$ cat src/rtl/load_store_unit.sv
// RV32I load/store unit: one access at a time, byte-lane strobes and load extension.
// Optional MISALIGN_TRAP_EN: misaligned H/HU/W faults instead of having the address force-aligned.
module load_store_unit (
  input  logic        i_clk,
  input  logic        i_rst,
  input  logic        i_Req,
  input  logic        i_We,
  input  logic [2:0]  i_Funct3,
  input  logic [31:0] i_Addr,
  input  logic [31:0] i_Wd,
  output logic        o_Ready,
  output logic        o_Ack,
  output logic [31:0] o_Rdata,
  output logic        o_Fault,
  output logic [31:0] o_Addr,
  output logic [31:0] o_Wd,
  output logic [3:0]  o_Wen,
  output logic        o_Ren,
  input  logic [31:0] i_Rd,
  output logic [1:0]  dbg_state
);

  // Handshake: a request is taken on a rising edge where o_Ready and i_Req are both 1.
  // Each taken request gets exactly one o_Ack pulse carrying o_Fault and o_Rdata.
  typedef enum logic [1:0] {
    IDLE  = 2'd0,
    ISSUE = 2'd1,
    WAIT  = 2'd2,
    RESP  = 2'd3
  } state_t;

  state_t      state, state_nxt;
  logic        r_we;
  logic [2:0]  r_funct3;
  logic [1:0]  r_off;

  logic        accept;
  logic        illegal;
  logic        fault_in;
  logic [31:0] addr_eff;
  logic [3:0]  wen_eff;
  logic [31:0] wd_eff;
  logic [31:0] rd_shift;
  logic [31:0] load_val;

`ifdef MISALIGN_TRAP_EN
  logic misaligned;
`endif

  assign accept    = (state == IDLE) && i_Req;
  assign o_Ready   = (state == IDLE);
  assign dbg_state = state;

  always_comb begin
    illegal  = 1'b0;
    fault_in = 1'b0;
    addr_eff = i_Addr;
    wen_eff  = 4'b0000;
    wd_eff   = i_Wd;
    case (i_Funct3)
      3'b000, 3'b001, 3'b010: illegal = 1'b0;
      3'b100, 3'b101:         illegal = i_We;
      default:                illegal = 1'b1;
    endcase
`ifdef MISALIGN_TRAP_EN
    misaligned = ((i_Funct3[1:0] == 2'b01) && i_Addr[0]) ||
                 ((i_Funct3[1:0] == 2'b10) && (i_Addr[1:0] != 2'b00));
    fault_in   = illegal | misaligned;
`else
    fault_in = illegal;
    if (i_Funct3[1:0] == 2'b01) addr_eff[0] = 1'b0;
    else if (i_Funct3[1:0] == 2'b10) addr_eff[1:0] = 2'b00;
`endif
    // Lane enables follow the (possibly aligned) byte offset; data is replicated to every lane.
    case (i_Funct3[1:0])
      2'b00: begin
        wen_eff = 4'b0001 << addr_eff[1:0];
        wd_eff  = {4{i_Wd[7:0]}};
      end
      2'b01: begin
        wen_eff = 4'b0011 << addr_eff[1:0];
        wd_eff  = {2{i_Wd[15:0]}};
      end
      default: begin
        wen_eff = 4'b1111;
        wd_eff  = i_Wd;
      end
    endcase
  end

  always_comb begin
    rd_shift = i_Rd >> {r_off, 3'b000};
    case (r_funct3)
      3'b000:  load_val = {{24{rd_shift[7]}}, rd_shift[7:0]};
      3'b100:  load_val = {24'h000000, rd_shift[7:0]};
      3'b001:  load_val = {{16{rd_shift[15]}}, rd_shift[15:0]};
      3'b101:  load_val = {16'h0000, rd_shift[15:0]};
      default: load_val = rd_shift;
    endcase
  end

  always_comb begin
    state_nxt = state;
    case (state)
      IDLE:    if (i_Req) state_nxt = fault_in ? RESP : ISSUE;
      ISSUE:   state_nxt = r_we ? RESP : WAIT;
      WAIT:    state_nxt = RESP;
      RESP:    state_nxt = IDLE;
      default: state_nxt = IDLE;
    endcase
  end

  always_ff @(posedge i_clk or posedge i_rst) begin
    if (i_rst) state <= IDLE;
    else       state <= state_nxt;
  end

  always_ff @(posedge i_clk or posedge i_rst) begin
    if (i_rst) begin
      r_we     <= 1'b0;
      r_funct3 <= 3'b000;
      r_off    <= 2'b00;
      o_Ack    <= 1'b0;
      o_Fault  <= 1'b0;
      o_Rdata  <= 32'h0;
      o_Addr   <= 32'h0;
      o_Wd     <= 32'h0;
      o_Wen    <= 4'b0000;
      o_Ren    <= 1'b0;
    end else begin
      o_Wen   <= 4'b0000;
      o_Ren   <= 1'b0;
      o_Ack   <= 1'b0;
      o_Fault <= 1'b0;
      if (accept) begin
        r_we     <= i_We;
        r_funct3 <= i_Funct3;
        r_off    <= addr_eff[1:0];
        if (fault_in) begin
          o_Ack   <= 1'b1;
          o_Fault <= 1'b1;
        end else begin
          o_Addr <= addr_eff;
          if (i_We) begin
            o_Wen <= wen_eff;
            o_Wd  <= wd_eff;
          end else begin
            o_Ren <= 1'b1;
          end
        end
      end
      if ((state == ISSUE) && r_we) o_Ack <= 1'b1;
      // Read data arrives one cycle after the ISSUE-cycle read strobe.
      if (state == WAIT) begin
        o_Ack   <= 1'b1;
        o_Rdata <= load_val;
      end
    end
  end

endmodule

$ cat config.mk
export PLATFORM = asap7
export DESIGN_NAME = load_store_unit
export DESIGN_NICKNAME = d
export VERILOG_FILES = /design/src/rtl/load_store_unit.sv
export SDC_FILE = /design/constraint.sdc
export NUM_CORES = 1
export LEC_CHECK = 0
export ABC_CLOCK_PERIOD_IN_PS = 430
export BUFFER_PORTS_ARGS = -buffer_cell BUFx2_ASAP7_75t_R
export CAP_MARGIN = 5
export CELL_PAD_IN_SITES_DETAIL_PLACEMENT = 1
export CELL_PAD_IN_SITES_GLOBAL_PLACEMENT = 1
export CORE_MARGIN = 1.5
export CORE_UTILIZATION = 44
export CORNER = BC
export CTS_BUF_LIST = BUFx4_ASAP7_75t_R BUFx8_ASAP7_75t_R BUFx16f_ASAP7_75t_R
export DETAILED_ROUTE_END_ITERATION = 10
export PLACE_DENSITY_LB_ADDON = 0.1
export SYNTH_ARGS = -nofsm -noshare
export SYNTH_HDL_FRONTEND = slang
export SYNTH_SLANG_ARGS = --single-unit
export TNS_END_PERCENT = 20
$ cat constraint.sdc
# times in ps, capacitances in fF
create_clock -name i_clk -period 430 [get_ports i_clk]
set_clock_uncertainty 5 [all_clocks]
set_input_delay 43 -clock i_clk [delete_from_list [all_inputs] [get_ports i_clk]]
set_output_delay 43 -clock i_clk [all_outputs]
set_load 2 [all_outputs]
==> flow_summary.json, run 1 <==
{
  "status": "finished, final reports clean",
  "hp-class": "in2reg",
  "postSynthCellCount": 609,
  "dpl_worst_slack_ps": 132.3,
  "route.antenna.remaining_nets": 0,
  "setup-tns-final_ps": 0,
  "cp-end-kind": "register",
  "cp.required_ps": 462,
  "overflow": 0,
  "rr_startpoint": "dbg_state[0]",
  "start_util_pct": 44.49,
  "num_vias": 6762,
  "core_area_um2": 191.1,
  "drt_iter0_drc": 148,
  "dieArea_um2": 285.6,
  "min_path_cells": 2,
  "path_max_fanout": 35,
  "synth_seq_area_share_pct": 49.49,
  "dpl.hpwl_um": 1761,
  "yosysWarnings": 1,
  "drv_slew": 0,
  "power-per-cell-area_nw_per_um2": 18250,
  "io_buffer_count": 208,
  "synthToLayoutAreaGrowth_pct": 29.34,
  "htreeDepth": 3,
  "setup_viol_count_final": 0,
  "clock_latency_ps": 50,
  "final.period_utilization_pct": 66.05,
  "cts_tree": "done",
  "grt_max_degree": 50,
  "hold_viol": 0,
  "finalInstanceArea_um2": 110.0,
  "routabilityCongestion": 0.5994,
  "cts_resized": 0,
  "synth_area_per_cell_um2": 0.1396,
  "layout-drive-gt1-share_pct": 45.84,
  "via_per_inst": 6.434,
  "clkPwrFrac_pct": 10.5,
  "hp-start": "i_Rd[30]",
  "regArea_um2": 42.08,
  "crit_arrival_ps": 316,
  "synth.top_cell.area_share_pct": 49.49,
  "wl_per_cell_um": 2.152,
  "p_int_w": 0.001254,
  "root_buffer": "BUFx4",
  "multiInputGateArea_um2": 34.64,
  "rows": 51,
  "io_pins": 209,
  "fillerInstances": 1494,
  "fp.dieW_um": 16.90,
  "wirelength_um": 2262,
  "dp_cells": 1002,
  "p_seq_share_pct": 38.7,
  "dr.pass1.iters": 4,
  "nets": 1047,
  "antennaDiodeCount": 0,
  "peakVddDrop_uv": 3680,
  "fin_cells": 1051,
  "cap_violations": 0,
  "p_sw_w": 0.0007528,
  "dieHeight_um": 16.90,
  "cts_buffer_depth": 2,
  "start_kind": "register",
  "synth_cell_types": 28,
  "place_area_um2": 105.9,
  "numCtsBuffers": 9,
  "grt_usage_pct": 9.478,
  "synth_top_area_cell": "DFFASRHQNx1",
  "drc": 0,
  "worst_slack_ps": 146.0,
  "swShare_pct": 37.50,
  "synth_area_um2": 85.02,
  "yosys_register_bits": 111,
  "cts_sinks": 111,
  "cts_setup_buffers": 0,
  "max_freq_ghz": 3.521,
  "p_leak_nw": 54.43,
  "worst_pin_slew_ps": 158.1,
  "startpoint": "dbg_state[0]",
  "layout_min_cycle_time_ps": 284.0,
  "final_core_util_pct": 57.54,
  "combPwrFrac_pct": 50.8,
  "ff2ff_path_depth": 5,
  "grt_pass1_wl_um": 3452,
  "path_clk_slew_ps": 22,
  "worst-setup-path-type": "reg2reg",
  "max-slew-margin-rel_pct": 50.60,
  "grt_pass1_vias": 6587,
  "ys_top_cells_by_area": "DFFASRHQNx1, OA21x2, NAND2x1",
  "rsz0062_at_grt": "false"
}
[final cells by class]
| type | count | share of cell area (%) |
|---|---|---|
| Sequential cell | 111 | 38.27 |
| Multi-Input combinational cell | 340 | 31.50 |
| Timing Repair Buffer | 248 | 16.59 |
| Inverter | 123 | 4.999 |
| Tie cell | 111 | 4.415 |
| Tap cell | 102 | 2.705 |
| Clock buffer | 14 | 1.366 |
| Clock inverter | 2 | 0.1591 |
[path summary, 6_finish.rpt]
kind / end / slack [ps]
max: o_Wd[31] / 146
min: o_Rdata[30] / 4
max reg2reg: o_Wd[31] / 146
min reg2reg: o_Rdata[15] / 34
max in group asynchronous: o_Rdata[18] / 308
min in group asynchronous: o_Addr[1] / 17
[cell families (layout without fill, tap and decap cells)]
family | after synthesis | in the layout | share of synthesized area, %
buffers and inverters | 157 | 387 | 9.724
AO/OA/AOI/OAI | 192 | 192 | 24.99
other | 1 | 111 | 0.05145
AND/OR/NAND/NOR | 148 | 148 | 15.74
flip-flops | 111 | 111 | 49.49
[cell usage in the layout (no fill, tap or decap), types with 13 or more instances in the layout]
master / n
AND2x2: 29
AO21x1: 43
AOI21x1: 17
BUFx2: 241
BUFx4: 13
DFFASRHQNx1: 111
INVx1: 119
NAND2x1: 70
OA211x2: 24
OA21x2: 71
OR2x2: 25
TIEHIx1: 111
[worst max-delay path: stages (launching register included)]
cell	delay (ps)
DFFASRHQNx1	69
NAND3x2	35
AO21x2	42
NOR2x2	53
OA211x2	51
AOI21x1	10
[power by group through the flow]
stage          Combinational, W  Clock [W]  Sequential, W
2_1_floorplan          0.000764          0       0.000763
3_3_place_gp            0.00101          0       0.000786
3_5_place_dp            0.00102          0       0.000790
4_1_cts                 0.00103   0.000214       0.000777
5_1_grt                 0.00107   0.000223       0.000787
6_report                0.00102   0.000211       0.000776
[metrics by stage]
stage,total power (W),hold WS (ps)
finish,0.002007,3.561
global route,0.002084,0.1713
CTS,0.002021,1.082
detailed placement,0.001810,33.68
global placement,0.001794,33.33
floorplan,0.001526,32.25
[routing by layer]
layer / wire (um) / track usage [%] / up-vias
M1: - / - / 2516
M2: 780 / 19.25 / 3694
M3: 1149 / 20.09 / 424
M4: 222 / 3.755 / 128
M5: 109 / 3.109 / 0
M6: 0 / 0 / 0
M7: 0 / 0 / -
[synthesized netlist by cell type, drive strengths merged]
cell type	count
INV	123
DFFASRHQN	111
OA21	71
NAND2	70
AO21	44
BUF	34
AND2	32
OR2	25
OA211	24
AO221	18
AOI21	17
OR3	10
AO22	8
AOI22	8
AND3	5
NOR2	5
AO211	1
NAND3	1
OA22	1
TIEHI	1
[registers in the layout, summed over array words and instances, names as in the netlist]
| name | flops |
|---|---|
| o_Ack | 1 |
| o_Fault | 1 |
| r_funct3 | 3 |
| o_Rdata | 32 |
| dbg_state | 2 |
| o_Ren | 1 |
| o_Addr | 32 |
| o_Wd | 32 |
| r_off | 2 |
| o_Wen | 4 |
| r_we | 1 |
[timing repair]
action / in CTS / in global routing
setup endpoints to repair: 0 / 0
endpoints found under the hold margin: 30 / 3
hold buffers: 30 / 3
No activity file was read; power rests on OpenSTA's default activity.
==> inputs of run 2 (changes only) <==
--- a/config.mk
+++ b/config.mk
@@ -5,13 +5,13 @@
 export SDC_FILE = /design/constraint.sdc
 export NUM_CORES = 1
 export LEC_CHECK = 0
-export ABC_CLOCK_PERIOD_IN_PS = 430
+export ABC_CLOCK_PERIOD_IN_PS = 265
 export BUFFER_PORTS_ARGS = -buffer_cell BUFx2_ASAP7_75t_R
 export CAP_MARGIN = 5
 export CELL_PAD_IN_SITES_DETAIL_PLACEMENT = 1
 export CELL_PAD_IN_SITES_GLOBAL_PLACEMENT = 1
 export CORE_MARGIN = 1.5
-export CORE_UTILIZATION = 44
+export CORE_UTILIZATION = 41
 export CORNER = BC
 export CTS_BUF_LIST = BUFx4_ASAP7_75t_R BUFx8_ASAP7_75t_R BUFx16f_ASAP7_75t_R
 export DETAILED_ROUTE_END_ITERATION = 10
==> constraint.sdc (replaced) <==
# times in ps, capacitances in fF
create_clock -name i_clk -period 265 [get_ports i_clk]
set_clock_uncertainty 5 [all_clocks]
set_input_delay 26.5 -clock i_clk [delete_from_list [all_inputs] [get_ports i_clk]]
set_output_delay 26.5 -clock i_clk [all_outputs]
set_load 2 [all_outputs]
==> flow_summary.json, run 2 (synthesis gave the netlist of run 1 again) <==
{
  "dieHeight_um": 17.40,
  "hold_viol": 0,
  "p_leak_nw": 58.91,
  "start_kind": "register",
  "drv_slew": 0,
  "rsz0062_at_grt": "false",
  "m4_usage_pct": 3.244,
  "route.antenna.remaining_nets": 0,
  "dieArea_um2": 302.7,
  "multiInputGateArea_um2": 34.64,
  "use_m3_pct": 20.56,
  "htreeDepth": 3,
  "wl_per_cell_um": 2.144,
  "start_util_pct": 42.16,
  "final.period_utilization_pct": 96.46,
  "drc": 0,
  "path_max_fanout": 63,
  "io_buffer_count": 208,
  "cap_violations": 0,
  "fillerInstances": 1600,
  "numCtsBuffers": 9,
  "setup-tns-final_ps": 0,
  "clock_latency_ps": 51,
  "synthToLayoutAreaGrowth_pct": 37.56,
  "cts_resized": 0,
  "final_cell_mix": "BUFx2, INVx1, DFFASRHQNx1, TIEHIx1, OA21x2",
  "grt_usage_pct": 9.814,
  "worst-setup-path-type": "reg2reg",
  "cts_tree": "done",
  "reg_top3": "o_Addr x32, o_Rdata x32, o_Wd x32",
  "via_per_inst": 6.277,
  "layout_min_cycle_time_ps": 255.6,
  "fp.dieW_um": 17.40,
  "finalInstanceArea_um2": 116.9,
  "dpl.hpwl_um": 1789,
  "peakVddDrop_uv": 6104,
  "place_area_um2": 106.5,
  "dpl_worst_slack_ps": 23.38,
  "path_clk_slew_ps": 24,
  "max_freq_ghz": 3.912,
  "grt-busiest-layer": "M2",
  "routabilityCongestion": 0.5670,
  "drt_iter0_drc": 123,
  "power-per-cell-area_nw_per_um2": 28280,
  "dr.pass1.iters": 4,
  "layout-drive-gt1-share_pct": 50.53,
  "cp.required_ps": 298,
  "rows": 52,
  "worst_pin_slew_ps": 174.7,
  "cts_sinks": 111,
  "nets": 1138,
  "holdWs_ps": 3.756,
  "cts_buffer_depth": 2,
  "status": "finished, final reports clean",
  "cp-end-kind": "register",
  "regArea_um2": 42.08,
  "crit_arrival_ps": 289,
  "io_pins": 209,
  "grt_pass1_vias": 7216,
  "grt_pass1_wl_um": 3816,
  "antennaDiodeCount": 0,
  "m2_usage_pct": 20.80,
  "core_area_um2": 201.7,
  "hp-class": "in2reg",
  "final_common_cell": "BUFx2",
  "max-slew-margin-rel_pct": 45.40,
  "setup_viol_count_final": 0,
  "root_buffer": "BUFx4",
  "wirelength_um": 2451,
  "worst_slack_ps": 9.376,
  "overflow": 0,
  "grt_max_degree": 64,
  "num_vias": 7175
}
-- run 2: cell count changes in the layout (fill, tap and decap cells not counted), sizes merged --
cell | before | now
BUF | 262 | 349
INV | 125 | 127
CKINVDC | 0 | 1
-- run 2: where the power goes --
group / total (W) / leakage (nW) / switching [W] / internal, W
Combinational: 0.00173 / 44.6 / 0.000847 / 0.000880
Clock: 0.000331 / 1.17 / 0.000223 / 0.000108
Sequential: 0.00125 / 13.2 / 0.000197 / 0.00105
Total: 0.00331 / 58.9 / 0.00127 / 0.00204
-- run 2: final timing paths --
path,cells past startpoint,to,slack [ps],from
hold / removal,4,o_Wen[0],4,i_Addr[1]
setup reg to reg,5,o_Addr[6],9,dbg_state[1]
setup / recovery,5,o_Addr[6],9,dbg_state[1]
hold reg to reg,1,o_Rdata[14],33,o_Rdata[14]
min in group asynchronous,4,o_Rdata[12],14,i_rst
max in group asynchronous,5,o_Addr[13],164,i_rst
-- run 2: what timing repair did --
action | 4_1_cts | 5_1_grt
hold buffers | 116 | 1
hold endpoints to repair | 108 | 1
setup buffers | 0 | 2
endpoints found under the setup margin | 0 | 5
-- run 2: final cells by class --
type,instances,area share [%]
well taps,104,2.593
tie cells,111,4.152
clock buffers,10,0.8727
repair buffers,339,21.46
flip-flops and latches,111,35.98
clock inverters,5,0.6234
inverters,123,4.700
multi-input cells,340,29.62
-- run 2: worst max-delay path, cell delays in order, from the launching register on --
cell and delay [ps]:
DFFASRHQNx1 64, NAND3x2 21, AO21x2 29, BUFx6f 20, NAND2x1 29, OA21x2 20
-- run 2: stage by stage --
step | utilization (%) | cells | total power (W)
floorplan | - | 719 | 0.002477
detailed placement | 52.81 | 1009 | 0.002953
global route | 57.99 | 1143 | 0.003434
global placement | 52.81 | 1009 | 0.002929
CTS | 57.87 | 1140 | 0.003308
finish | 57.99 | 1143 | 0.003308
-- run 2: metal layers --
| layer | part of all wire (%) | wire length, um |
|---|---|---|
| M6 | 0 | 0 |
| M5 | 5.1 | 124 |
| M3 | 50 | 1229 |
| M2 | 35 | 864 |
| M7 | 0 | 0 |
| M4 | 9.5 | 232 |
==> inputs of run 3 (changes only) <==
--- a/config.mk
+++ b/config.mk
@@ -10,6 +10,7 @@
 export CAP_MARGIN = 5
 export CELL_PAD_IN_SITES_DETAIL_PLACEMENT = 1
 export CELL_PAD_IN_SITES_GLOBAL_PLACEMENT = 1
+export CORE_ASPECT_RATIO = 1.2
 export CORE_MARGIN = 1.5
 export CORE_UTILIZATION = 41
 export CORNER = BC
==> flow_summary.json, run 3 (synthesis gave the netlist of run 1 again) <==
{
  "cp-end-kind": "register",
  "core_area_um2": 201.9,
  "layout-drive-gt1-share_pct": 50.19,
  "io_buffer_count": 208,
  "wl_per_cell_um": 2.205,
  "crit_chain": "NAND3x2 > AO21x2 > NOR2x2 > OA211x2 > AOI21x1",
  "setup-tns-final_ps": 0,
  "start_kind": "register",
  "numCtsBuffers": 9,
  "start_util_pct": 42.10,
  "crit_family": "compound AO/OA/AOI/OAI gates",
  "cts_sinks": 111,
  "max-slew-margin-rel_pct": 70.40,
  "dpl_worst_slack_ps": 15.58,
  "grt_max_degree": 61,
  "drt_iter0_drc": 233,
  "cp_slowest_cell": "DFFASRHQNx1",
  "worst_pin_slew_ps": 94.73,
  "dpl.hpwl_um": 1864,
  "grt_pass1_wl_um": 3858,
  "power_w": 0.003315,
  "wl_m3_um": 1366,
  "multiInputGateArea_um2": 34.64,
  "num_vias": 7221,
  "max_stage_delay_ps": 65,
  "max_freq_ghz": 3.948,
  "path_max_fanout": 35,
  "drv_slew": 0,
  "final.period_utilization_pct": 95.58,
  "cap_violations": 0,
  "route.antenna.remaining_nets": 0,
  "cts_buffer_depth": 2,
  "dr.pass1.iters": 4,
  "overflow": 0,
  "root_buffer": "BUFx4",
  "hold_viol": 0,
  "worst_slack_ps": 11.71,
  "fp.dieW_um": 16.15,
  "path_clk_slew_ps": 26,
  "wirelength_um": 2527,
  "cts_tree": "done",
  "htreeDepth": 3,
  "regArea_um2": 42.08,
  "drc": 0,
  "grt_pass1_vias": 7257,
  "layout_min_cycle_time_ps": 253.3,
  "hp-start": "i_Addr[1]",
  "synthToLayoutAreaGrowth_pct": 37.64,
  "rows": 57,
  "power-per-cell-area_nw_per_um2": 28330,
  "setup_viol_count_final": 0,
  "clock_latency_ps": 51,
  "crit_arrival_ps": 286,
  "rr_endpoint": "o_Wd[31]",
  "dr_wl_m4_um": 231,
  "reg_top3": "o_Addr x32, o_Rdata x32, o_Wd x32",
  "worst-setup-path-type": "reg2reg",
  "routabilityCongestion": 0.5979,
  "grt_usage_pct": 10.04,
  "critPathBufInv": 0,
  "nets": 1130,
  "fillerInstances": 1598,
  "final_core_util_pct": 57.95,
  "wl_m2_um": 810,
  "final_common_cell": "BUFx2",
  "via_per_inst": 6.301,
  "min_to": "o_Wen[0]",
  "peakVddDrop_uv": 6483,
  "ff2ff_path_depth": 5,
  "hp-class": "in2reg",
  "dieArea_um2": 303.1,
  "dieHeight_um": 18.77,
  "rr_startpoint": "dbg_state[1]",
  "final_cell_mix": "BUFx2, INVx1, DFFASRHQNx1, TIEHIx1, OA21x2",
  "io_pins": 209,
  "cp.required_ps": 298,
  "rsz0062_at_grt": "false",
  "p_leak_nw": 58.57,
  "min_path_cells": 4,
  "status": "finished, final reports clean",
  "rrSetupSlack_ps": 12,
  "antennaDiodeCount": 0
}
run 3: changes by cell type in the layout (fill, tap and decap cells not counted), sizes merged:
cell and delta:
CKINVDC +1, BUF -9, INV +1
run 3: report_power, final:
part,leakage (nW),switching [W],internal (W),total [W]
Clock,1.19,0.000232,0.000103,0.000335
Sequential,13.2,0.000192,0.00105,0.00124
Combinational,44.2,0.000859,0.000877,0.00174
Total,58.6,0.00128,0.00203,0.00332
run 3: stage by stage:
stage                     instances  hold slack [ps]  area, um2
after global placement         1018            33.63      106.8
after CTS                      1144            1.655      116.8
final                          1146            3.103      117.0
after global routing           1146           0.9266      117.0
after floorplan                 719            24.42      89.83
after detailed placement       1018            33.86      106.8
run 3: timing repair:
item                       in CTS  in global routing
hold buffers                  110                  0
setup endpoints to repair       0                 13
setup buffers                   0                  2
gates resized for setup         0                  0
hold endpoints to repair      100                  0
run 3: worst max path at each step:
stage                             from      endpoint  depth (start not counted)  slack [ps]
after global placement    dbg_state[0]      o_Wd[24]                          5          21
after CTS                 dbg_state[0]      o_Wd[25]                          5          11
after detailed placement  dbg_state[0]      o_Wd[26]                          5          16
after floorplan                  i_rst  dbg_state[0]                          1          29
after global routing      dbg_state[1]      o_Wd[31]                          5           5
final                     dbg_state[1]      o_Wd[31]                          5          12
run 3: final cells by class:
cell class | count | share of cell area, %
sequential | 111 | 35.96
multi-input combinational | 340 | 29.60
timing repair buffer | 331 | 21.03
inverter | 123 | 4.697
tie | 111 | 4.149
tap | 114 | 2.841
clock inverter | 7 | 0.9345
clock buffer | 9 | 0.7849
run 3: layer usage:
layer / vias up / global-route usage [%] / share of wire, %
M7: - / 0 / 0
M6: 0 / 0 / 0
M5: 0 / 3.032 / 4.7
M4: 124 / 3.842 / 9.1
M3: 466 / 23.38 / 54
M2: 3949 / 18.25 / 32
M1: 2682 / - / -
run 3: worst register-to-register path, delay by kind of cell, from the launching register on:
family	cells	stage delay, ps
compound gates	3	104
simple gates	2	67
flops	1	65
